Note: the PDK is modified. The flow below ran on IHP SG13G2 with a modified .lib file, in which the cells' delays, pin capacitances and power were randomly rescaled. The results are therefore not those of the original IHP SG13G2. The other PDK files (.lef, .gds, wire RC) are unchanged.

--- src/rtl/params_pkg.sv ---
// params_pkg: shared widths, counts and the frame-sequencer state encoding.
`default_nettype none

package params_pkg;

  localparam int NUM_QUBITS     = 4;
  localparam int QUBIT_ID_WIDTH = 3;
  localparam int ROI_BITS       = 9 * 8;
  localparam int ROI_FIFO_DEPTH = 8;

  typedef enum logic [2:0] {
    SEQ_IDLE,
    SEQ_ARMED,
    SEQ_CAPTURE,
    SEQ_DRAIN,
    SEQ_REPORT
  } seq_state_t;

endpackage

`default_nettype wire

--- src/rtl/roi_fifo.sv ---
// roi_fifo: synchronous first-word-fall-through buffer with a registered head.
`default_nettype none

module roi_fifo #(
  parameter int WIDTH = 8,
  parameter int DEPTH = 8
) (
  input  logic             clk,
  input  logic             rst,
  input  logic             push,
  input  logic [WIDTH-1:0] push_data,
  input  logic             pop,
  output logic [WIDTH-1:0] head,
  output logic             full,
  output logic             empty
);

  localparam int AW = $clog2(DEPTH);

  logic [WIDTH-1:0] mem [DEPTH];
  logic [AW:0]      wr_ptr;
  logic [AW:0]      rd_ptr;
  logic             do_pop;
  logic             do_push;

  // Extra pointer MSB distinguishes full from empty when the indices match.
  assign empty   = (wr_ptr == rd_ptr);
  assign full    = (wr_ptr[AW] != rd_ptr[AW]) && (wr_ptr[AW-1:0] == rd_ptr[AW-1:0]);
  assign do_pop  = pop && !empty;
  assign do_push = push && (!full || do_pop);
  assign head    = mem[rd_ptr[AW-1:0]];

  always_ff @(posedge clk) begin
    if (rst) begin
      wr_ptr <= '0;
      rd_ptr <= '0;
      for (int i = 0; i < DEPTH; i++) mem[i] <= '0;
    end else begin
      if (do_push) begin
        mem[wr_ptr[AW-1:0]] <= push_data;
        wr_ptr              <= wr_ptr + 1'b1;
      end
      if (do_pop) rd_ptr <= rd_ptr + 1'b1;
    end
  end

endmodule

`default_nettype wire

--- src/rtl/roi_frame_sequencer.sv ---
// roi_frame_sequencer: per-frame ROI capture control, buffering and status reporting.
`default_nettype none

module roi_frame_sequencer
  import params_pkg::*;
#(
  parameter int NUM_QUBITS     = params_pkg::NUM_QUBITS,
  parameter int FIFO_DEPTH     = params_pkg::ROI_FIFO_DEPTH,
  parameter int ROI_BITS       = params_pkg::ROI_BITS,
  parameter int QUBIT_ID_WIDTH = params_pkg::QUBIT_ID_WIDTH
) (
  input  logic                      i_clk,
  input  logic                      i_rst,
  input  logic                      i_arm,
  input  logic                      i_continuous,
  input  logic                      i_sync_fval,
  input  logic                      i_roi_we,
  input  logic [ROI_BITS-1:0]       i_roi_flat,
  input  logic [QUBIT_ID_WIDTH-1:0] i_roi_qubit,
  output logic                      o_roi_valid,
  input  logic                      i_roi_ready,
  output logic [ROI_BITS-1:0]       o_roi_flat,
  output logic [QUBIT_ID_WIDTH-1:0] o_roi_qubit,
  output logic                      o_frame_done,
  output logic [QUBIT_ID_WIDTH:0]   o_capture_count,
  output logic                      o_missing,
  output logic                      o_overflow,
  output logic                      o_busy
);

  localparam logic [QUBIT_ID_WIDTH:0] NUM_Q_W = (QUBIT_ID_WIDTH + 1)'(NUM_QUBITS);

  seq_state_t                          state;
  logic                                fval_q;
  logic [NUM_QUBITS-1:0]               seen;
  logic [QUBIT_ID_WIDTH:0]             count;
  logic                                ovf;
  logic                                fifo_full;
  logic                                fifo_empty;
  logic [ROI_BITS+QUBIT_ID_WIDTH-1:0]  fifo_head;
  logic                                fval_rise;
  logic                                fval_fall;
  logic                                pop;
  logic                                push_req;
  logic [NUM_QUBITS-1:0]               qubit_hot;
  logic                                is_new;

  assign fval_rise   = i_sync_fval & ~fval_q;
  assign fval_fall   = ~i_sync_fval & fval_q;
  assign o_roi_valid = ~fifo_empty;
  assign pop         = o_roi_valid & i_roi_ready;
  assign push_req    = i_roi_we && (state == SEQ_CAPTURE) && ({1'b0, i_roi_qubit} < NUM_Q_W);
  assign qubit_hot   = NUM_QUBITS'(1) << i_roi_qubit;
  assign is_new      = |(qubit_hot & ~seen);
  assign {o_roi_qubit, o_roi_flat} = fifo_head;

  // The FIFO itself refuses a push when full without a pop; ovf mirrors that decision.
  roi_fifo #(
    .WIDTH (ROI_BITS + QUBIT_ID_WIDTH),
    .DEPTH (FIFO_DEPTH)
  ) u_fifo (
    .clk       (i_clk),
    .rst       (i_rst),
    .push      (push_req),
    .push_data ({i_roi_qubit, i_roi_flat}),
    .pop       (pop),
    .head      (fifo_head),
    .full      (fifo_full),
    .empty     (fifo_empty)
  );

  always_ff @(posedge i_clk) begin
    if (i_rst) begin
      state           <= SEQ_IDLE;
      fval_q          <= 1'b0;
      seen            <= '0;
      count           <= '0;
      ovf             <= 1'b0;
      o_frame_done    <= 1'b0;
      o_capture_count <= '0;
      o_missing       <= 1'b0;
      o_overflow      <= 1'b0;
      o_busy          <= 1'b0;
    end else begin
      fval_q       <= i_sync_fval;
      o_frame_done <= 1'b0;

      if (push_req) begin
        seen <= seen | qubit_hot;
        if (is_new) count <= count + 1'b1;
        if (fifo_full && !pop) ovf <= 1'b1;
      end

      case (state)
        SEQ_IDLE: begin
          if (i_arm) state <= SEQ_ARMED;
        end
        SEQ_ARMED: begin
          if (fval_rise) begin
            state  <= SEQ_CAPTURE;
            o_busy <= 1'b1;
            seen   <= '0;
            count  <= '0;
            ovf    <= 1'b0;
          end else if (!i_arm) begin
            state <= SEQ_IDLE;
          end
        end
        SEQ_CAPTURE: begin
          if (fval_fall) state <= SEQ_DRAIN;
        end
        SEQ_DRAIN: begin
          // Status is registered on entry so it lines up with the REPORT cycle.
          if (fifo_empty) begin
            state           <= SEQ_REPORT;
            o_frame_done    <= 1'b1;
            o_capture_count <= count;
            o_missing       <= (count != NUM_Q_W);
            o_overflow      <= ovf;
          end
        end
        SEQ_REPORT: begin
          state  <= i_continuous ? SEQ_ARMED : SEQ_IDLE;
          o_busy <= 1'b0;
        end
        default: begin
          state  <= SEQ_IDLE;
          o_busy <= 1'b0;
        end
      endcase
    end
  end

endmodule

`default_nettype wire

--- config.mk ---
export PLATFORM = ihp-sg13g2
export DESIGN_NAME = roi_frame_sequencer
export DESIGN_NICKNAME = d
export VERILOG_FILES = /design/src/rtl/params_pkg.sv /design/src/rtl/roi_fifo.sv /design/src/rtl/roi_frame_sequencer.sv
export SDC_FILE = /design/constraint.sdc
export NUM_CORES = 1
export LEC_CHECK = 0
export BUFFER_PORTS_ARGS = -buffer_cell sg13g2_buf_2
export CAP_MARGIN = 20
export CORE_MARGIN = 20
export CORE_UTILIZATION = 50
export DETAILED_ROUTE_END_ITERATION = 8
export HOLD_SLACK_MARGIN = 0.1
export LIB_FILES = /design/modified/sg13g2_stdcell_typ_1p20V_25C.lib
export PLACE_DENSITY = 0.69
export REMOVE_ABC_BUFFERS = 1
export SETUP_SLACK_MARGIN = 0.05
export SLEW_MARGIN = 15
export SYNTH_ARGS = -nofsm -noshare
export SYNTH_HDL_FRONTEND = slang
export SYNTH_SLANG_ARGS = --single-unit
--- constraint.sdc ---
create_clock -name i_clk -period 1.2 [get_ports i_clk]
set_input_delay 0.24 -clock i_clk [delete_from_list [all_inputs] [get_ports i_clk]]
set_output_delay 0.24 -clock i_clk [all_outputs]
set_load 0.03 [all_outputs]
--- ihp-sg13g2_excerpts/config.mk ---
# Excerpt of ihp-sg13g2/config.mk
# A value set with ?= is a default, which the design's own settings replace.
export DONT_USE_CELLS += \
sg13g2_lgcp_1 \
sg13g2_sighold \
sg13g2_slgcp_1 \
sg13g2_dfrbp_2
export IO_PLACER_V ?= Metal2
export IO_PLACER_H ?= Metal3
export MIN_ROUTING_LAYER    ?= Metal2
export MAX_ROUTING_LAYER    ?= Metal5
--- ihp-sg13g2_excerpts/tech.lef ---
# Excerpt of ihp-sg13g2/lef/sg13g2_tech.lef
LAYER Metal1
  TYPE ROUTING ;
  DIRECTION HORIZONTAL ;
  PITCH 0.42 ;
  WIDTH 0.16 ;
END Metal1
LAYER Metal2
  TYPE ROUTING ;
  DIRECTION VERTICAL ;
  PITCH 0.48 ;
  WIDTH 0.20 ;
END Metal2
LAYER Metal3
  TYPE ROUTING ;
  DIRECTION HORIZONTAL ;
  PITCH 0.42 ;
  WIDTH 0.20 ;
END Metal3
LAYER Metal4
  TYPE ROUTING ;
  DIRECTION VERTICAL ;
  PITCH 0.48 ;
  WIDTH 0.20 ;
END Metal4
LAYER Metal5
  TYPE ROUTING ;
  DIRECTION HORIZONTAL ;
  PITCH 0.42 ;
  WIDTH 0.20 ;
END Metal5
# Excerpt of ihp-sg13g2/lef/sg13g2_stdcell.lef
SITE CoreSite
  CLASS CORE ;
  SIZE 0.48 BY 3.78 ;
END CoreSite
--- ihp-sg13g2_excerpts/setRC.tcl ---
# Excerpt of ihp-sg13g2/setRC.tcl
# kohm/um and pF/um, for estimates until the routed wires are extracted.
set_layer_rc -layer Metal2 -resistance 2.53519E-03 -capacitance 1.69121E-04
set_layer_rc -layer Metal3 -resistance 1.54329E-03 -capacitance 1.82832E-04
set_layer_rc -layer Metal4 -resistance 6.31424E-04 -capacitance 1.66454E-04
set_layer_rc -layer Metal5 -resistance 6.84051E-04 -capacitance 8.57431E-05
set_wire_rc -signal -resistance 2.07259E-03 -capacitance 1.73072E-04
set_wire_rc -clock -resistance 2.48603E-03 -capacitance 1.44812E-04
--- ihp-sg13g2_excerpts/modified/cells.lib ---
/* modified .lib: these are not the original PDK's values */
/* Excerpt of the modified library that the flow read. It holds, for a selection of cell families,
   the type with the most instances after synthesis (run 1). It also covers part of the worst setup
   path after synthesis (run 1). Delay tables are given for some arcs of that path, cut to the rows
   and columns near its slews and loads. Of an arc's conditions, only those that set its delay on
   the path are kept. The other tables are samples, cut to their first index points. Everything else
   is left out. */
/* /design/modified/sg13g2_stdcell_typ_1p20V_25C.lib (modified) */
library (sg13g2_stdcell_typ_1p20V_25C) {
  delay_model : table_lookup;
  capacitive_load_unit (1,pf);
  leakage_power_unit : "1pW";
  time_unit : "1ns";
  voltage_unit : "1V";
  input_threshold_pct_fall : 50;
  input_threshold_pct_rise : 50;
  nom_voltage : 1.2;
  output_threshold_pct_fall : 50;
  output_threshold_pct_rise : 50;
  slew_lower_threshold_pct_fall : 20;
  slew_lower_threshold_pct_rise : 20;
  slew_upper_threshold_pct_fall : 80;
  slew_upper_threshold_pct_rise : 80;
  power_lut_template (POWER_7x7ds1) {
    variable_1 : input_transition_time;
    variable_2 : total_output_net_capacitance;
  }
  lu_table_template (TIMING_DELAY_7x7ds1) {
    variable_1 : input_net_transition;
    variable_2 : total_output_net_capacitance;
  }
  power_lut_template (passive_POWER_7x1ds1) {
    variable_1 : input_transition_time;
  }
  cell (sg13g2_a21o_1) {
    area : 12.7008;
    cell_leakage_power : 58.5695;
    pin (X) {
      direction : "output";
      function : "((A1*A2)+B1)";
    }
    pin (A1) {
      direction : "input";
      capacitance : 0.00239147;
    }
    pin (A2) {
      direction : "input";
      capacitance : 0.00247046;
    }
    pin (B1) {
      direction : "input";
      capacitance : 0.00231583;
    }
  }
  cell (sg13g2_a21oi_2) {
    area : 14.5152;
    pin (Y) {
      direction : "output";
      function : "!((A1*A2)+B1)";
      timing () {
        related_pin : "B1";
        timing_sense : negative_unate;
        timing_type : combinational;
        when : "(A1 * !A2)";
        cell_rise (TIMING_DELAY_7x7ds1) {
          index_1 ("0.0186, 0.0966");
          index_2 ("0.001, 0.0468");
          values ( \
            "0.0261295, 0.115179", \
            "0.0429353, 0.138082" \
          );
        }
      }
    }
    pin (A1) {
      direction : "input";
      capacitance : 0.00511548;
    }
    pin (A2) {
      direction : "input";
      capacitance : 0.00535065;
    }
    pin (B1) {
      direction : "input";
      capacitance : 0.0049633;
    }
  }
  cell (sg13g2_and2_1) {
    area : 9.072;
    pin (X) {
      direction : "output";
      function : "(A*B)";
      timing () {
        related_pin : "B";
        timing_sense : positive_unate;
        timing_type : combinational;
        cell_rise (TIMING_DELAY_7x7ds1) {
          index_1 ("0.0186, 0.0966");
          index_2 ("0.001, 0.0234");
          values ( \
            "0.0588175, 0.115957", \
            "0.0844791, 0.142274" \
          );
        }
      }
    }
    pin (A) {
      direction : "input";
      capacitance : 0.00239001;
    }
    pin (B) {
      direction : "input";
      capacitance : 0.00238395;
    }
  }
  cell (sg13g2_and3_1) {
    area : 12.7008;
    cell_leakage_power : 65.9979;
    pin (X) {
      direction : "output";
      function : "(A*B*C)";
    }
    pin (A) {
      direction : "input";
      capacitance : 0.00238358;
    }
    pin (B) {
      direction : "input";
      capacitance : 0.00236355;
    }
    pin (C) {
      direction : "input";
      capacitance : 0.00237113;
    }
  }
  cell (sg13g2_buf_1) {
    area : 7.2576;
    cell_leakage_power : 71.7061;
    pin (X) {
      direction : "output";
      function : "A";
    }
    pin (A) {
      direction : "input";
      capacitance : 0.00174281;
    }
  }
  cell (sg13g2_buf_16) {
    area : 45.36;
    pin (X) {
      direction : "output";
      function : "A";
      timing () {
        related_pin : "A";
        timing_sense : positive_unate;
        timing_type : combinational;
        cell_rise (TIMING_DELAY_7x7ds1) {
          index_1 ("0.0186, 0.0966");
          index_2 ("0.001, 0.3744");
          values ( \
            "0.0520517, 0.120846", \
            "0.0870573, 0.156962" \
          );
        }
      }
    }
    pin (A) {
      direction : "input";
      capacitance : 0.0131284;
    }
  }
  cell (sg13g2_dfrbpq_1) {
    area : 48.9888;
    cell_leakage_power : 331.835;
    pin (Q) {
      direction : "output";
      function : "IQ";
      timing () {
        related_pin : "CLK";
        timing_sense : non_unate;
        timing_type : rising_edge;
        cell_rise (TIMING_DELAY_7x7ds1) {
          index_1 ("0.0186, 0.0966");
          index_2 ("0.001, 0.0234, 0.039");
          values ( \
            "0.101603, 0.144011, 0.172167", \
            "0.126024, 0.168806, 0.197037" \
          );
        }
      }
    }
    pin (CLK) {
      direction : "input";
      capacitance : 0.00232653;
      internal_power () {
        rise_power (passive_POWER_7x1ds1) {
          index_1 ("0.0186, 0.0966, 0.174");
          values ( \
            "0.0102735, 0.00991427, 0.00993882" \
          );
        }
      }
    }
    pin (D) {
      direction : "input";
      capacitance : 0.00119248;
    }
    pin (RESET_B) {
      direction : "input";
      capacitance : 0.00427279;
    }
    ff (IQ,IQN) {
      clear : "RESET_B'";
      clocked_on : "CLK";
      next_state : "D";
    }
  }
  cell (sg13g2_inv_1) {
    area : 5.4432;
    cell_leakage_power : 23.9412;
    pin (Y) {
      direction : "output";
      function : "!(A)";
      timing () {
        related_pin : "A";
        timing_sense : negative_unate;
        timing_type : combinational;
        cell_rise (TIMING_DELAY_7x7ds1) {
          index_1 ("0.0186, 0.0966, 0.174");
          index_2 ("0.001, 0.0234, 0.039");
          values ( \
            "0.0187139, 0.0772562, 0.116605", \
            "0.0362484, 0.115915, 0.156831", \
            "0.045008, 0.146537, 0.192226" \
          );
        }
      }
    }
    pin (A) {
      direction : "input";
      capacitance : 0.00278143;
    }
  }
  cell (sg13g2_mux4_1) {
    area : 38.1024;
    cell_leakage_power : 288.285;
    pin (X) {
      direction : "output";
      function : "(A0*(!S0*!S1))+(A1*(S0*!S1))+(A2*(!S0*S1))+(A3*(S0*S1))";
      timing () {
        related_pin : "A0";
        timing_sense : positive_unate;
        timing_type : combinational;
        cell_rise (TIMING_DELAY_7x7ds1) {
          index_1 ("0.0186, 0.0966");
          index_2 ("0.001, 0.0234");
          values ( \
            "0.101745, 0.16071", \
            "0.12613, 0.185195" \
          );
        }
      }
      internal_power () {
        related_pin : "S1";
        rise_power (POWER_7x7ds1) {
          index_1 ("0.0186, 0.0966, 0.174");
          index_2 ("0.001, 0.0234");
          values ( \
            "0.0103367, 0.0107526", \
            "0.0107445, 0.0112483", \
            "0.0111225, 0.0115035" \
          );
        }
      }
    }
    pin (A0) {
      direction : "input";
      capacitance : 0.00191986;
    }
    pin (A1) {
      direction : "input";
      capacitance : 0.00190422;
    }
    pin (A2) {
      direction : "input";
      capacitance : 0.00191892;
    }
    pin (A3) {
      direction : "input";
      capacitance : 0.00196154;
    }
    pin (S0) {
      direction : "input";
      capacitance : 0.00569166;
    }
    pin (S1) {
      direction : "input";
      capacitance : 0.00346245;
    }
  }
  cell (sg13g2_nand2_1) {
    area : 7.2576;
    cell_leakage_power : 29.2484;
    pin (Y) {
      direction : "output";
      function : "!(A*B)";
      internal_power () {
        related_pin : "B";
        rise_power (POWER_7x7ds1) {
          index_1 ("0.0186, 0.0966");
          index_2 ("0.001, 0.0234");
          values ( \
            "0.00147698, 0.00158869", \
            "0.00136147, 0.00148561" \
          );
        }
      }
    }
    pin (A) {
      direction : "input";
      capacitance : 0.00282821;
    }
    pin (B) {
      direction : "input";
      capacitance : 0.00291856;
    }
  }
  cell (sg13g2_nand3_1) {
    area : 9.072;
    pin (Y) {
      direction : "output";
      function : "!(A*B*C)";
      timing () {
        related_pin : "B";
        timing_sense : negative_unate;
        timing_type : combinational;
        cell_fall (TIMING_DELAY_7x7ds1) {
          index_1 ("0.0186, 0.0966");
          index_2 ("0.001, 0.0234");
          values ( \
            "0.0629115, 0.222599", \
            "0.0935751, 0.263217" \
          );
        }
      }
    }
    pin (A) {
      direction : "input";
      capacitance : 0.00282217;
    }
    pin (B) {
      direction : "input";
      capacitance : 0.0029493;
    }
    pin (C) {
      direction : "input";
      capacitance : 0.00291959;
    }
  }
  cell (sg13g2_nor2_1) {
    area : 7.2576;
    cell_leakage_power : 49.7541;
    pin (Y) {
      direction : "output";
      function : "!(A+B)";
    }
    pin (A) {
      direction : "input";
      capacitance : 0.00291905;
    }
    pin (B) {
      direction : "input";
      capacitance : 0.0028023;
    }
  }
  cell (sg13g2_nor3_2) {
    area : 16.3296;
    pin (Y) {
      direction : "output";
      function : "!(A+B+C)";
      timing () {
        related_pin : "B";
        timing_sense : negative_unate;
        timing_type : combinational;
        cell_rise (TIMING_DELAY_7x7ds1) {
          index_1 ("0.0186, 0.0966");
          index_2 ("0.001, 0.0468");
          values ( \
            "0.0478762, 0.199352", \
            "0.0660403, 0.220881" \
          );
        }
      }
    }
    pin (A) {
      direction : "input";
      capacitance : 0.0055293;
    }
    pin (B) {
      direction : "input";
      capacitance : 0.00552173;
    }
    pin (C) {
      direction : "input";
      capacitance : 0.00534898;
    }
  }
  cell (sg13g2_o21ai_1) {
    area : 9.072;
    cell_leakage_power : 69.652;
    pin (Y) {
      direction : "output";
      function : "!((A1+A2)*B1)";
      timing () {
        related_pin : "A1";
        timing_sense : negative_unate;
        timing_type : combinational;
        cell_fall (TIMING_DELAY_7x7ds1) {
          index_1 ("0.0186, 0.0966, 0.174");
          index_2 ("0.001, 0.0234");
          values ( \
            "0.0458793, 0.13997", \
            "0.0724801, 0.174789", \
            "0.0889871, 0.204235" \
          );
        }
      }
    }
    pin (A1) {
      direction : "input";
      capacitance : 0.00333783;
    }
    pin (A2) {
      direction : "input";
      capacitance : 0.00330719;
    }
    pin (B1) {
      direction : "input";
      capacitance : 0.00317753;
    }
  }
  cell (sg13g2_or3_1) {
    area : 12.7008;
    cell_leakage_power : 70.7153;
    pin (X) {
      direction : "output";
      function : "(A+B+C)";
      timing () {
        related_pin : "A";
        timing_sense : positive_unate;
        timing_type : combinational;
        cell_rise (TIMING_DELAY_7x7ds1) {
          index_1 ("0.0186, 0.0966");
          index_2 ("0.001, 0.0234");
          values ( \
            "0.0509996, 0.104436", \
            "0.0832992, 0.137047" \
          );
        }
      }
    }
    pin (A) {
      direction : "input";
      capacitance : 0.002698;
    }
    pin (B) {
      direction : "input";
      capacitance : 0.00262874;
    }
    pin (C) {
      direction : "input";
      capacitance : 0.0024992;
    }
  }
  cell (sg13g2_tiehi) {
    area : 7.2576;
    cell_leakage_power : 28.4524;
    pin (L_HI) {
      direction : "output";
      function : "1";
    }
  }
  cell (sg13g2_xnor2_1) {
    area : 14.5152;
    cell_leakage_power : 70.1161;
    pin (Y) {
      direction : "output";
      function : "!(A^B)";
      timing () {
        related_pin : "A";
        timing_sense : non_unate;
        timing_type : combinational;
        cell_rise (TIMING_DELAY_7x7ds1) {
          index_1 ("0.0186, 0.0966");
          index_2 ("0.001, 0.0234");
          values ( \
            "0.0505884, 0.173366", \
            "0.0762022, 0.203282" \
          );
        }
      }
    }
    pin (A) {
      direction : "input";
      capacitance : 0.00432878;
    }
    pin (B) {
      direction : "input";
      capacitance : 0.003918;
    }
  }
}
# results with the modified .lib
* Word level (Yosys, flattened, before mapping)
Memory sizes are Yosys's and may differ from the RTL's. A register that Yosys moved wholly into a read port is not among the register bits.
Index checks and enable logic that the tools add are counted.
** Cells by class
- Shifts and indexed selects :: 1
- Eq/ne operators :: 13
- Add/subtract/negate cells :: 3
- Bitwise operators :: 11
- Reduce and logical (&&, ||, !) cells :: 18
- Mux-type cells :: 31
- Magnitude comparators :: 1
** Operator list (count)
- two-way mux 75 bit :: 1
- OR reduction 75 bit :: 1
- two-way mux 4 bit :: 7
- two-way mux 3 bit :: 8
- one-hot mux 3 bit (5 select lines) :: 1
- two-way mux 1 bit :: 13
- adder 4 x 1 -> 4 bit (second input constant) :: 3
- inequality test 2 bit (second input constant) :: 4
- == test 3 x 2 -> 1 bit (second input constant) :: 2
- logical AND 1 bit :: 6
- NOT 1 bit :: 5
- bitwise AND 4 bit :: 1
- == test 4 bit :: 1
- inequality test 4 x 3 -> 1 bit (second input constant) :: 1
- NOT 4 bit :: 1
- bitwise OR 4 bit :: 1
- AND reduction 2 bit :: 2
- AND reduction 4 bit :: 1
- OR reduction 4 bit :: 1
- left shift 1 x 3 -> 4 bit (first input constant) :: 1
- bitwise AND 1 bit :: 3
- == test 3 x 1 -> 1 bit (second input constant) :: 1
- == test 3 bit :: 1
- == test 3 bit (second input constant) :: 1
- 9 further kinds :: 11
** Word-level totals
- RAM bits :: 600
- Flip-flop bits (word level) :: 29
- Input bits :: 82
- Output and inout port bits :: 84
- Word-level logic and storage cells :: 91
- Memories :: 1
** Memories
- u_fifo.mem :: depth 8, width 75, read ports 1, clocked after memory_dff 1, write ports 8, RTL line roi_fifo.sv:20 : logic [WIDTH-1:0] mem [DEPTH];

* Logic depth before layout (Yosys ltp)
Gate-level depths: netlist (run 1).
- Depth after elaboration :: 11
- Mapped depth :: 11
- Depth with buffers taken out :: 5

* Modules after synthesis
From an unflattened synthesis (run 1), not the netlist that was laid out.
** Unflattened totals
- Cell total of the unflattened synthesis :: 2573
- Area total of the unflattened synthesis :: 60131.0 µm²
** Modules (own cells, without submodules)
- roi_fifo :: seq. area each 29932.2 µm², cells an instance 2458, instances 1, area each 58220.5 µm²
- roi_frame_sequencer :: seq. area each 1028.8 µm², cells an instance 115, instances 1, area each 1910.6 µm²

* Worst setup path before layout (run 1)
OpenSTA, ideal clock, no wires.
- Kind :: in2reg
- Start point :: in i_roi_qubit[2]
- End point :: mem u_fifo.mem[3][64] in the netlist's numbering
- Required time :: 1.122 ns
- Stages on the path :: 10
- Buffers on the path :: 5
- Setup time :: 0.078 ns
- Slack :: 0.193 ns
- Arrival :: 0.929 ns
- Path through :: nor3_2 -> buf_8 -> nand3_1 -> a21oi_2 -> buf_8 -> and2_1 -> buf_4 -> buf_16 -> buf_16 -> o21ai_1
** RTL lines
- start, declared :: RTL line roi_frame_sequencer.sv:19 : input logic [QUBIT_ID_WIDTH-1:0] i_roi_qubit,
- end, declared :: RTL line roi_fifo.sv:20

* Cells and area after synthesis (run 1), for the excerpt's cell types
** Cells by type
- nand2_1 :: count 1044, area of all instances 7576.9 µm²
- dfrbpq_1 :: count 632, area of all instances 30960.9 µm²
- o21ai_1 :: count 525, area of all instances 4762.8 µm²
- buf_1 :: count 177, area of all instances 1284.6 µm²
- mux4_1 :: count 151, area of all instances 5753.5 µm²
- a21o_1 :: count 75, area of all instances 952.6 µm²
- and3_1 :: count 75, area of all instances 952.6 µm²
- nor2_1 :: count 19, area of all instances 137.9 µm²
- inv_1 :: count 15, area of all instances 81.6 µm²
- buf_16 :: count 12, area of all instances 544.3 µm²
- xnor2_1 :: count 9, area of all instances 130.6 µm²
- and2_1 :: count 7, area of all instances 63.5 µm²
- nand3_1 :: count 6, area of all instances 54.4 µm²
- a21oi_2 :: count 2, area of all instances 29.0 µm²
- nor3_2 :: count 1, area of all instances 16.3 µm²
- or3_1 :: count 1, area of all instances 12.7 µm²
- tiehi :: count 1, area of all instances 7.3 µm²
- other types (17) :: count 314, area of all instances 4628.5 µm²
- total :: count 3066, area of all instances 57950.1 µm²

* Worst setup path after synthesis (run 1), arc by arc
OpenSTA, ideal clock, no wires.
** Launch
- Kind :: in2reg
- Input arrival :: 0.2400 ns
** Arc by arc
- nor3_2 :: arc B -> Y, transitions fall -> rise, slew at the input 0.0000 ns, load capacitance 0.0067 pF, cell delay 0.0623 ns, arrival at the output 0.3023 ns
- buf_8 :: arc A -> X, transitions rise -> rise, slew at the input 0.0598 ns, load capacitance 0.0302 pF, cell delay 0.0812 ns, arrival at the output 0.3836 ns
- nand3_1 :: arc B -> Y, transitions rise -> fall, slew at the input 0.0281 ns, load capacitance 0.0048 pF, cell delay 0.0942 ns, arrival at the output 0.4778 ns
- a21oi_2 :: arc B1 -> Y, transitions fall -> rise, slew at the input 0.0773 ns, load capacitance 0.0067 pF, cell delay 0.0504 ns, arrival at the output 0.5282 ns
- buf_8 :: arc A -> X, transitions rise -> rise, slew at the input 0.0409 ns, load capacitance 0.0177 pF, cell delay 0.0681 ns, arrival at the output 0.5963 ns
- and2_1 :: arc B -> X, transitions rise -> rise, slew at the input 0.0218 ns, load capacitance 0.0030 pF, cell delay 0.0649 ns, arrival at the output 0.6612 ns
- buf_4 :: arc A -> X, transitions rise -> rise, slew at the input 0.0231 ns, load capacitance 0.0193 pF, cell delay 0.0820 ns, arrival at the output 0.7433 ns
- buf_16 :: arc A -> X, transitions rise -> rise, slew at the input 0.0341 ns, load capacitance 0.0805 pF, cell delay 0.0737 ns, arrival at the output 0.8170 ns
- buf_16 :: arc A -> X, transitions rise -> rise, slew at the input 0.0320 ns, load capacitance 0.0344 pF, cell delay 0.0642 ns, arrival at the output 0.8812 ns
- o21ai_1 :: arc A1 -> Y, transitions rise -> fall, slew at the input 0.0215 ns, load capacitance 0.0012 pF, cell delay 0.0477 ns, arrival at the output 0.9289 ns
** At the end point
- Arrival :: 0.9289 ns
- Required time :: 1.1216 ns
- Slack :: 0.1927 ns

# results with the modified .lib
==> results.txt, run 1 <==
After clock tree synthesis, the clock-pin slew on the worst setup and hold paths is 0.02 ns. In this design, the largest share of critical-path delay is due to buffers and inverters. The number of nets at the end of the flow came out at 4285. Headroom to the max-slew limit came out at between 90% and 100%. The detailed placement HPWL came out at 86100 um. The cell depth of the worst hold path came out at 3. The signal on the critical path passes through buf_16 > buf_16 > buf_8 > mux4_1 > mux2_1 > buf_4. The number of buffers added by the clock tree synthesis step is 96. The maximum vdd ir drop is 21.3 mV. Routability-driven placement finished with a final weighted congestion of ~0.49. The per-cell via count in the routed design came out at 5.71.

The number of max-fanout violations in the final report was 1. The total design power came out at 42.8 mW. The clock tree skew after final layout is 0.00766 ns.

The via count of the first global-routing pass is around 25000. STA classifies the critical path endpoint as a primary output. The flow ran to the end, but the final reports show violations. The leakage power is around 1600 nW. For flop-to-flop paths, the worst setup slack is -0.05 ns. Of all nets on the critical path, the largest fanout is 6. The critical path's most frequent cell is buf_16. Leaving out fill and tap cells, the most frequent cell in the layout is nand2_1. For this design, the slowest cell found on the critical path is mux4_1. The final wirelength came out at 116000 um. The final number of setup-violating endpoints came out at roughly 120. The max-cap violation count came out at 0.

The number of non-filler instances in the completed layout came out at 4202. The ratio of total power to cell area is between 500 and 600 mW/mm^2. Summing over every cut layer, the via total after detailed routing is 24000. The pin count of the biggest net entering global routing is 17. The remaining antenna violation count after routing is 0. The number of fill cells in the layout came out at 5454. The total placed cells including tap cells came out at 4058. The number of placement rows is 89. The global-route wire length before repair came out at 174000 um. The worst path setup slack after routing came out at -0.104 ns. The startpoint identified for the worst register-to-register timing path is u_fifo.wr_ptr[2]. The die is 380 um wide. The achievable frequency is 767 MHz.

The final hold violation count came out at 0. After detailed routing, the average wire length per cell comes to 27.6 um. The worst-case reg-to-reg path depth is 11. Once the floorplan was initialized, standard cells occupied 50.7% of the core. In this run the number of H-tree levels came out at 4.

For the finished layout, the period the worst path requires is 1.30 ns. The critical path runs through a total of 6 cells. The required time of the worst setup path is roughly 0.96 ns.

0 antenna diodes ended up in the layout. The average footprint of a synthesized cell came out at 18.9 sq um. The violation count after the first detailed-route iteration came out at 1152.

The number of tap cells inserted came out at 0. The sum of overflow across all layers after global routing came out at 0. Setup repair after global routing could not meet its margin everywhere. The worst endpoint data arrival time is 1.06 ns. The total number of yosys warnings came out at 1. The endpoint of the worst setup timing path is o_roi_flat[7].

On the worst path, the slowest cell contributes a delay of approximately 0.19 ns. The y dimension of the die came out at roughly 380 um. The residual DRC count is 0. The clock latency of the later-clocked register in the worst-skew pair is 0.29 ns.

The final design utilization is 64.1%. The endpoint identified for the worst register-to-register timing path is u_fifo.mem[3][18]. The library cells used most frequently in the layout, excluding fill and tap cells, are nand2_1, tiehi, dfrbpq_1. After synthesis the cells add up to approximately 0.058 sq mm. The count of mapped cells out of synthesis came out at 3066. The overall die area came out at 0.145 sq mm.

In this run the worst hold path is classified as in2reg. The number of antenna violations at the first check in global routing is 0. Clock tree synthesis selected as its root buffer the cell buf_16. After synthesis the netlist holds a flip-flop and latch count of 632. The part of the cycle the worst path needs came out at 109%. In the synthesized netlist the dominant register cell turns out to be dfrbpq_1.

Cells with a size suffix above 1 make up 16.8% of the layout. STA classifies the critical path startpoint as a flip-flop. The total core area is 0.114 sq mm. The number of pins with negative max-slew slack in the final report is 0. The worst setup path is of the reg2out kind.

The number of port buffers came out at 165. The number of sinks handled by clock tree synthesis came out at between 600 and 700. The global-route usage over all layers came out at 10.2%. The number of I/O pins is 166.

Across all hold checks on the routed design, the worst slack comes to 0.158 ns. The checks that failed: max-fanout violations, negative setup slack. The largest buffer count on any clock path is 3. The unique cell type count in the Yosys netlist came out at 34. The detailed-router iteration count before antenna repair is 4.

At the pin with the least slew margin, the transition time is 0.212 ns. The count of buffering cells on the critical path with inverters included came out at 4. The part of the Yosys area used for sequential elements is 53.4%. Compared with the post-synthesis result, the final layout area differs by 26.4%. TritonCTS built the clock tree.
[through the flow]
| step | area (sq um) | setup TNS (ns) | setup WS [ns] |
|---|---|---|---|
| floorplan | 58200 | -1095.32 | -2.56 |
| global placement | 64100 | -108.05 | -0.288 |
| detailed placement | 64200 | -115.29 | -0.394 |
| CTS | 71000 | -9.37 | -0.155 |
| global route | 73300 | -18.80 | -0.222 |
| finish | 73300 | -5.00 | -0.104 |
[how the worst min path moves through the flow]
stage                         startpoint           endpoint  slack (ns)
final                      i_roi_flat[3]   u_fifo.mem[0][3]        0.16
after global placement           seen[0]            seen[0]        0.17
after floorplan                  seen[1]            seen[1]        0.16
after global routing      i_roi_flat[45]  u_fifo.mem[1][45]        0.10
after detailed placement         seen[1]            seen[1]        0.17
after CTS                 i_roi_flat[20]  u_fifo.mem[1][20]        0.10
[synth_stat cells, types with 19 or more instances]
cell type  instances  area [sq um]
buf_8             38           896
o21ai_1          525          4760
dfrbpq_1         632         31000
mux2_1            77          1400
a21oi_1           24           218
buf_4             83          1200
nor2_1            19           138
buf_2             44           399
nand2_1         1044          7580
buf_1            177          1280
mux4_1           151          5750
a21o_1            75           953
and3_1            75           953
[layout make-up]
cell class	instances	area [sq um]	area share, %
clock buffer	97	4400	6.01
tie	632	4590	6.26
inverter	16	88.9	0.121
multi-input combinational	2063	22800	31.1
sequential	632	31000	42.3
timing repair buffer	762	10500	14.3
[worst register-to-register path, stage by stage (launching register included)]
cell      delay (ns)
dfrbpq_1        0.13
buf_2           0.08
nor2_2          0.07
buf_1           0.08
nand4_1         0.22
a21oi_1         0.15
buf_2           0.11
buf_8           0.07
buf_8           0.07
buf_8           0.07
nand2_1         0.07
o21ai_1         0.05
[power breakdown]
| group | internal (mW) | total, mW | switching, mW |
|---|---|---|---|
| Combinational | 0.374 | 1.16 | 0.788 |
| Sequential | 26.6 | 26.6 | 0.0109 |
| Clock | 9.62 | 15.0 | 5.43 |
[routing by layer]
layer	GRT usage, %	vias to the layer above	share of wire (%)	routed length [um]
Metal4	0	0	2.1	2420
Metal2	24.8	10900	53	62100
Metal1	-	12700	-	-
Metal3	16.7	428	44	51500
Metal5	0	-	0	0
[state kept, by name, summed over array words and instances (netlist names), named ones only]
register and count:
count 4, fval_q 1, o_busy 1, o_capture_count 4
o_frame_done 1, o_missing 1, o_overflow 1, ovf 1
seen 4, state 3, u_fifo.mem 600, u_fifo.rd_ptr 4
u_fifo.wr_ptr 4
[what timing repair did]
action                                  CTS  global route
pin swaps                                 9            52
endpoints found under the setup margin  623           582
hold buffers                              5             3
setup buffers                             8            32
hold endpoints to repair                  5             5
gates resized for setup                 351           302
[cells by family (layout without fill, tap and decap cells)]
logic type,after synthesis,after routing,synth area share [%]
AO/OA/AOI/OAI,626,626,10.3
XOR/XNOR,14,14,0.351
flip-flops,632,632,53.4
multiplexers,228,228,12.3
buffers and inverters,370,875,7.62
AND/OR/NAND/NOR,1195,1195,16.0
other,1,632,0.0125
(Power assumes the default switching activity.)
==> run 2, diff against run 1 <==
- REMOVE_ABC_BUFFERS: 1 -> unset
# results with the modified .lib
==> run 2 against run 1 <==
Effect of this change:
- the flow still finishes with violations (max-fanout violations, negative setup slack)
- utilization is 0.56 points lower
- first-iteration DRC count shrank 1.6%
- clock power about the same
- power barely moved
- die area unchanged
- combinational power about the same
- flip-flop and latch count unchanged
==> results.txt, run 2 (synthesized netlist as in run 1, its figures left out) <==
The flow ran to the end, but the final reports show violations. The final reports fail on max-fanout violations, negative setup slack. The pin count of the biggest net entering global routing is 17 (unchanged). The cell depth of the worst hold path was 3 (unchanged).

The slowest stage cell on the critical path is mux4_1. Clock tree synthesis selected as its root buffer the cell buf_16. The flip-flop count of the largest register after layout came out at 600 (unchanged). The startpoint identified for the worst register-to-register timing path is u_fifo.rd_ptr[0]. The number of nets at the end of the flow came out at 4275 (-0.23%). The leakage power came out at 1650 nW (+0.26%).

The detailed-router iteration count before antenna repair came to 5 (+1). The total core area came out at 0.114 sq mm (unchanged). The sum of overflow across all layers after global routing was 0 (unchanged). The type of destination of the critical path is a primary output. The count of H-tree levels built during CTS came out at 4 (unchanged). The final number of setup-violating endpoints came out at 73 (-38%).

The y dimension of the die is 380 um (unchanged). The required time of the worst setup path came out at 0.96 ns (about the same). The register with the most flip-flops in the final layout is u_fifo.mem. The worst endpoint data arrival time came out at 1.05 ns (about the same). The cell depth of the worst setup path is 6 (unchanged). The post-placement worst setup slack came out at -0.353 ns (+0.0406 ns). Setup repair after global routing could not meet its margin everywhere. The detailed placement HPWL is 87400 um (+1.5%). The per-cell via count in the routed design was 5.71 (about the same). The pin slew with the least headroom to its limit is 0.220 ns (+0.00805 ns).

STA classifies the critical path startpoint as a flip-flop. The dominant delay contributor by cell family on the critical path is buffers and inverters. The worst-case reg-to-reg path depth came out at 11 (unchanged). The tightest slew margin relative to the limit came out at 91.2% (-0.32 points). The number of fill cells in the layout is 5523 (+1.3%). The final wirelength was 117000 um (+0.43%). The register clock-pin slew on the reported worst setup and hold paths is 0.02 ns (about the same).

The routed length per instance is 27.8 um (+0.67%). The remaining antenna violation count after routing came out at 0 (unchanged). The number of pins with negative max-slew slack in the final report is 0 (unchanged). The setup slack on the worst flop-to-flop path came to 0 ns (+0.05 ns). The achievable frequency came to 773 MHz (+0.75%). The clock latency of the later-clocked register in the worst-skew pair is 0.29 ns (about the same).

The violation count after the first detailed-route iteration came out at 1134 (-1.6%). The ratio of total power to cell area is 590 mW/mm^2 (+0.92%). The tightest min-delay check is of the in2reg type. The area overhead of the layout relative to synthesis is 25.3%. Leaving out fill and tap cells, the most frequent cells in the layout are nand2_1, tiehi, dfrbpq_1. The share of cells above drive strength 1 is 16.9% (+0.088 points). The final hold violation count came out at 0 (unchanged). The count of buffering cells on the critical path with inverters included is 4 (unchanged). The number of sinks handled by clock tree synthesis came out at 632 (unchanged). The number of non-filler instances in the completed layout is 4192 (-0.24%). The number of I/O pins is 166 (unchanged).

The maximum vdd ir drop came out at 27.4 mV (+29%). The worst setup path is of the reg2out kind. The initial core utilization came to 50.7% (unchanged). The number of antenna violations at the first check in global routing is 0 (unchanged).

The highest fanout seen on the critical path came out at 6 (unchanged). The via total after detailed routing is 24000 (-0.15%). The number of max-fanout violations in the final report is 1 (unchanged). The final design utilization was 63.5% (-0.56 points).

The number of port buffers came out at 165 (unchanged). The worst stage delay on the critical path came out at 0.17 ns (-0.02 ns). The post-layout minimum cycle time is 1.29 ns (-0.00973 ns). The total placed cells including tap cells came out at 4061 (+0.074%).

The number of buffers added by the clock tree synthesis step came out at 96 (unchanged). The worst path setup slack after routing came to -0.0944 ns (+0.00973 ns). The residual DRC count came out at 0 (unchanged). The max-cap violation count came out at 0 (unchanged). The antenna cell count is 0 (unchanged). The number of tap cells inserted was 0 (unchanged). The largest buffer count on any clock path came out at 3 (unchanged).

The horizontal die dimension is 380 um (unchanged). The library cell used most frequently in the layout, excluding fill and tap cells, is nand2_1. The placer's final routability congestion estimate is 0.490 (+0.33%). The overall die area is 0.145 sq mm (unchanged).

The global-route wire length before repair is 176000 um (+0.69%). The part of the cycle the worst path needs was 108% (-0.81 points). Traced cell by cell, the critical path runs through buf_8 > buf_8 > buf_4 > mux4_1 > mux2_1 > buf_4. The via count of the first global-routing pass came out at 24700 (+0.61%). The global-route usage over all layers was 10.2% (+0.051 points). The startpoint identified for the worst hold timing path is i_roi_flat[53].

The clock tree skew after final layout came out at 0.00858 ns (+0.000918 ns). TritonCTS built the clock tree. The number of placement rows is 89 (unchanged).
==> run 2: per-stage QoR <==
stage	TNS, ns	power (mW)	hold slack, ns	area [sq um]
after floorplan	0	27.5	0.163	62500
after global placement	-100.78	27.8	0.173	64200
after detailed placement	-111.23	27.8	0.172	64300
after CTS	-8.65	42.9	0.102	70400
after global routing	-13.74	43.8	0.105	72600
final	-3.66	42.8	0.154	72600
==> run 2: area by class of cell <==
cell class | instances | area (sq um) | share of cell area (%)
Timing Repair Buffer | 752 | 9880 | 13.6
Multi-Input combinational cell | 2063 | 22700 | 31.2
Tie cell | 632 | 4590 | 6.32
Inverter | 16 | 92.5 | 0.127
Clock buffer | 97 | 4400 | 6.06
Sequential cell | 632 | 31000 | 42.6
==> run 2: worst min-delay path: cells and delay by family <==
| family | cells | cell delay [ns] |
|---|---|---|
| AOI/OAI and AO/OA | 1 | 0.04 |
| buffers and inverters | 1 | 0.09 |
| and+or+nand+nor | 1 | 0.05 |
==> run 2: per-layer routing <==
metal / routed length [um] / track usage (%)
Metal3: 50900 / 16.5
Metal2: 62900 / 25.3
Metal4: 2650 / 0
Metal5: 24 / 0
==> run 2: worst paths after layout <==
check | to
max | o_roi_flat[14]
min | u_fifo.mem[4][53]
max reg2reg | u_fifo.mem[5][0]
min reg2reg | u_fifo.mem[7][74]
==> run 2: report_power, final <==
part	switching, mW	internal (mW)
Clock	5.46	9.62
Sequential	0.0118	26.6
Combinational	0.785	0.358
==> run 2: what timing repair did <==
action,CTS,global route
hold buffers,4,0
endpoints found under the setup margin,573,597
resized for setup,266,292
setup buffers,4,26
pin swaps,5,22
hold endpoints to repair,5,0
==> run 3, diff against run 2 <==
- PLACE_DENSITY: 0.69 -> 0.8
- SETUP_SLACK_MARGIN: 0.05 -> 0.1
# results with the modified .lib
==> run 3 against run 2 <==
Effect of this change:
- the flow still finishes with violations (max-fanout violations, negative setup slack)
- clock skew is 0.012 ns higher
- routed wire length is 15% higher
- sequential share of layout area is 2.4 points lower
- design area is 5.9% higher
- flip-flop and latch count stayed put
- clock power hardly changed
- via count is 10% higher
- die area stayed put
- maximum frequency is 6.9% lower
- non-clock buffer count is 75 higher
- sequential power hardly changed
- setup slack worse by 0.095 ns
==> results.txt, run 3 (synthesized netlist as in run 1, its figures left out) <==
The part of the cycle the worst path needs is 116% (+8.0 points). The total placed cells including tap cells came out at 4036 (-0.62%). The critical path is of the reg2out type.

The cell area after layout came out at 0.0769 sq mm (+5.9%). The residual DRC count is 0 (unchanged). The number of antenna violations at the first check in global routing came to 0 (unchanged). The clock tree skew after final layout came out at 0.0210 ns (+0.0124 ns). The number of I/O pins came out at 166 (unchanged). The tightest slew margin relative to the limit came to 88.7% (-2.5 points).

The flip-flop count of the largest register after layout was 600 (unchanged). The number of sinks handled by clock tree synthesis came out at 632 (unchanged). The initial core utilization is 50.7% (unchanged). The final wirelength is 134000 um (+15%). The top cell types in the final layout, fill and taps aside, are nand2_1, tiehi, dfrbpq_1. The number of buffers added by the clock tree synthesis step came out at 96 (unchanged). The most common cell after layout, fill and taps aside is nand2_1. The remaining antenna violation count after routing came out at 0 (unchanged). The antenna cell count is 0 (unchanged). The y dimension of the die is 380 um (unchanged).

STA classifies the critical path startpoint as a flip-flop. The required time of the worst setup path came to 0.96 ns (about the same). The number of tap cells inserted is 0 (unchanged). The pin slew with the least headroom to its limit was 0.284 ns (+0.0636 ns). The final total negative setup slack is -8.05 ns (-4.38 ns). The achievable frequency is 719 MHz (-6.9%).

The via total after detailed routing came out at 26400 (+10%). The number of port buffers came out at 165 (unchanged). The final reports fail on max-fanout violations, negative setup slack. The share of cells above drive strength 1 came out at 21.1% (+4.2 points). The detailed placement HPWL is 88800 um (+1.6%). The Metal4 wire length is 7820 um (+190%). The routed length per instance is 31.5 um (+13%).

The overall die area came out at 0.145 sq mm (unchanged). Setup repair after global routing could not meet its margin everywhere. The total design power is 43.1 mW (+0.52%). The combined flip-flop and latch cell area came out at 0.0310 sq mm (about the same). The worst path setup slack after routing came to -0.190 ns (-0.0955 ns). The violation count after the first detailed-route iteration came out at 1813 (+60%). The footprint of the multi-input gates came to 0.0232 sq mm (+2.4%). The highest fanout seen on the critical path came out at 7 (+1). The post-layout minimum cycle time came out at 1.39 ns (+0.0955 ns). The run finished, with violations left. The final number of setup-violating endpoints is 76 (+4.1%). The tightest min-delay check is of the in2reg type.

The area growth from synthesis to layout is 32.8%. The standard cell area after detailed placement came out at 0.0640 sq mm (-0.38%). The number of placement rows came to 89 (unchanged). The final hold violation count is 0 (unchanged). The global-route usage over all layers came to 10.8% (+0.56 points).

The post-placement worst setup slack came out at -0.272 ns (+0.0814 ns). The register with the most flip-flops is u_fifo.mem. The per-cell via count in the routed design is 6.18 (+8.1%). The detailed-router iteration count before antenna repair came out at 8 (+3). The leakage power came out at 1650 nW (about the same). The sum of overflow across all layers after global routing is 0 (unchanged). The register clock-pin slew on the reported worst setup and hold paths came out at 0.02 ns (about the same).

The ratio of total power to cell area came out at 560 mW/mm^2 (-5.1%). The number of nets at the end of the flow came to 4350 (+1.8%). The wire length on Metal3 is 52200 um (+2.6%). The via count of the first global-routing pass came to 24900 (+1.1%). The number of non-filler instances in the completed layout came out at 4267 (+1.8%).

TritonCTS built the clock tree. The placer's final routability congestion estimate was 0.485 (-0.98%). The global-route wire length before repair came to 185000 um (+5.5%). The maximum vdd ir drop came out at 32.4 mV (+18%). The clock latency of the later-clocked register in the worst-skew pair came out at 0.29 ns (about the same). The count of H-tree levels built during CTS came out at 4 (unchanged).

The worst endpoint data arrival time came out at 1.15 ns (+0.10 ns). The largest buffer count on any clock path is 3 (unchanged). The pin count of the biggest net entering global routing is 17 (unchanged).

The total core area came out at 0.114 sq mm (unchanged). The clock tree root driver cell is buf_16. The max-cap violation count was 0 (unchanged).

The final worst hold slack came out at 0.161 ns (+0.00785 ns). STA classifies the critical path endpoint as a primary output. The number of pins with negative max-slew slack in the final report is 0 (unchanged). The number of fill cells in the layout is 4745 (-14%). The final design utilization is 67.3% (+3.8 points). The number of max-fanout violations in the final report came out at 1 (unchanged).

The horizontal die dimension is 380 um (unchanged). The Metal2 layer wirelength in the final routing is 74100 um (+18%).
-- run 3: cell types whose count changed in the layout (fill, tap and decap cells not counted), moves of 13 or more --
| cell | before | now |
|---|---|---|
| buf_16 | 121 | 185 |
| dlygate4sd3_1 | 3 | 33 |
| nand2_1 | 1031 | 885 |
| mux2_2 | 10 | 23 |
| nand2_2 | 14 | 160 |
| buf_8 | 126 | 181 |
| buf_4 | 123 | 81 |
| mux2_1 | 67 | 54 |
| buf_1 | 186 | 199 |
| buf_2 | 289 | 245 |
-- run 3: final cells by class --
| class | instances | share of cell area (%) |
|---|---|---|
| tie | 632 | 5.96 |
| sequential | 632 | 40.3 |
| multi-input combinational | 2063 | 30.2 |
| clock buffer | 97 | 5.72 |
| timing repair buffer | 827 | 17.7 |
| inverter | 16 | 0.116 |
-- run 3: worst paths after layout --
check / start / end / slack (ns) / cells after the start
worst max register to register: state[1] / u_fifo.mem[4][50] / -0.02 / 11
worst min register to register: seen[1] / seen[1] / 0.18 / 2
worst max-delay path: flip-flop / o_roi_flat[27] / -0.19 / 6
worst min-delay path: i_roi_flat[14] / u_fifo.mem[3][14] / 0.16 / 3
-- run 3: timing repair --
item	CTS	global route
setup buffers	37	64
hold buffers	3	30
pin swaps	24	49
setup endpoints to repair	621	596
hold endpoints to repair	4	105
resized for setup	488	500
-- run 3: power breakdown --
group	switching (mW)	internal (mW)
combinational	0.865	0.413
sequential	0.0131	26.6
clock	5.55	9.62
total	6.43	36.6
-- run 3: worst max-delay path: stages (launching register included) --
cell	delay, ns
dfrbpq_2	0.17
buf_1	0.12
buf_16	0.09
buf_8	0.06
mux4_1	0.20
mux2_2	0.13
buf_8	0.08
-- run 3: routing by layer --
metal | vias up | GRT usage (%) | share of wire, %
Metal2 | 12400 | 28.2 | 55
Metal4 | 9 | 0.0757 | 5.8
Metal3 | 1129 | 16.1 | 39
Metal1 | 12800 | - | -
Metal5 | - | 0 | 0.060
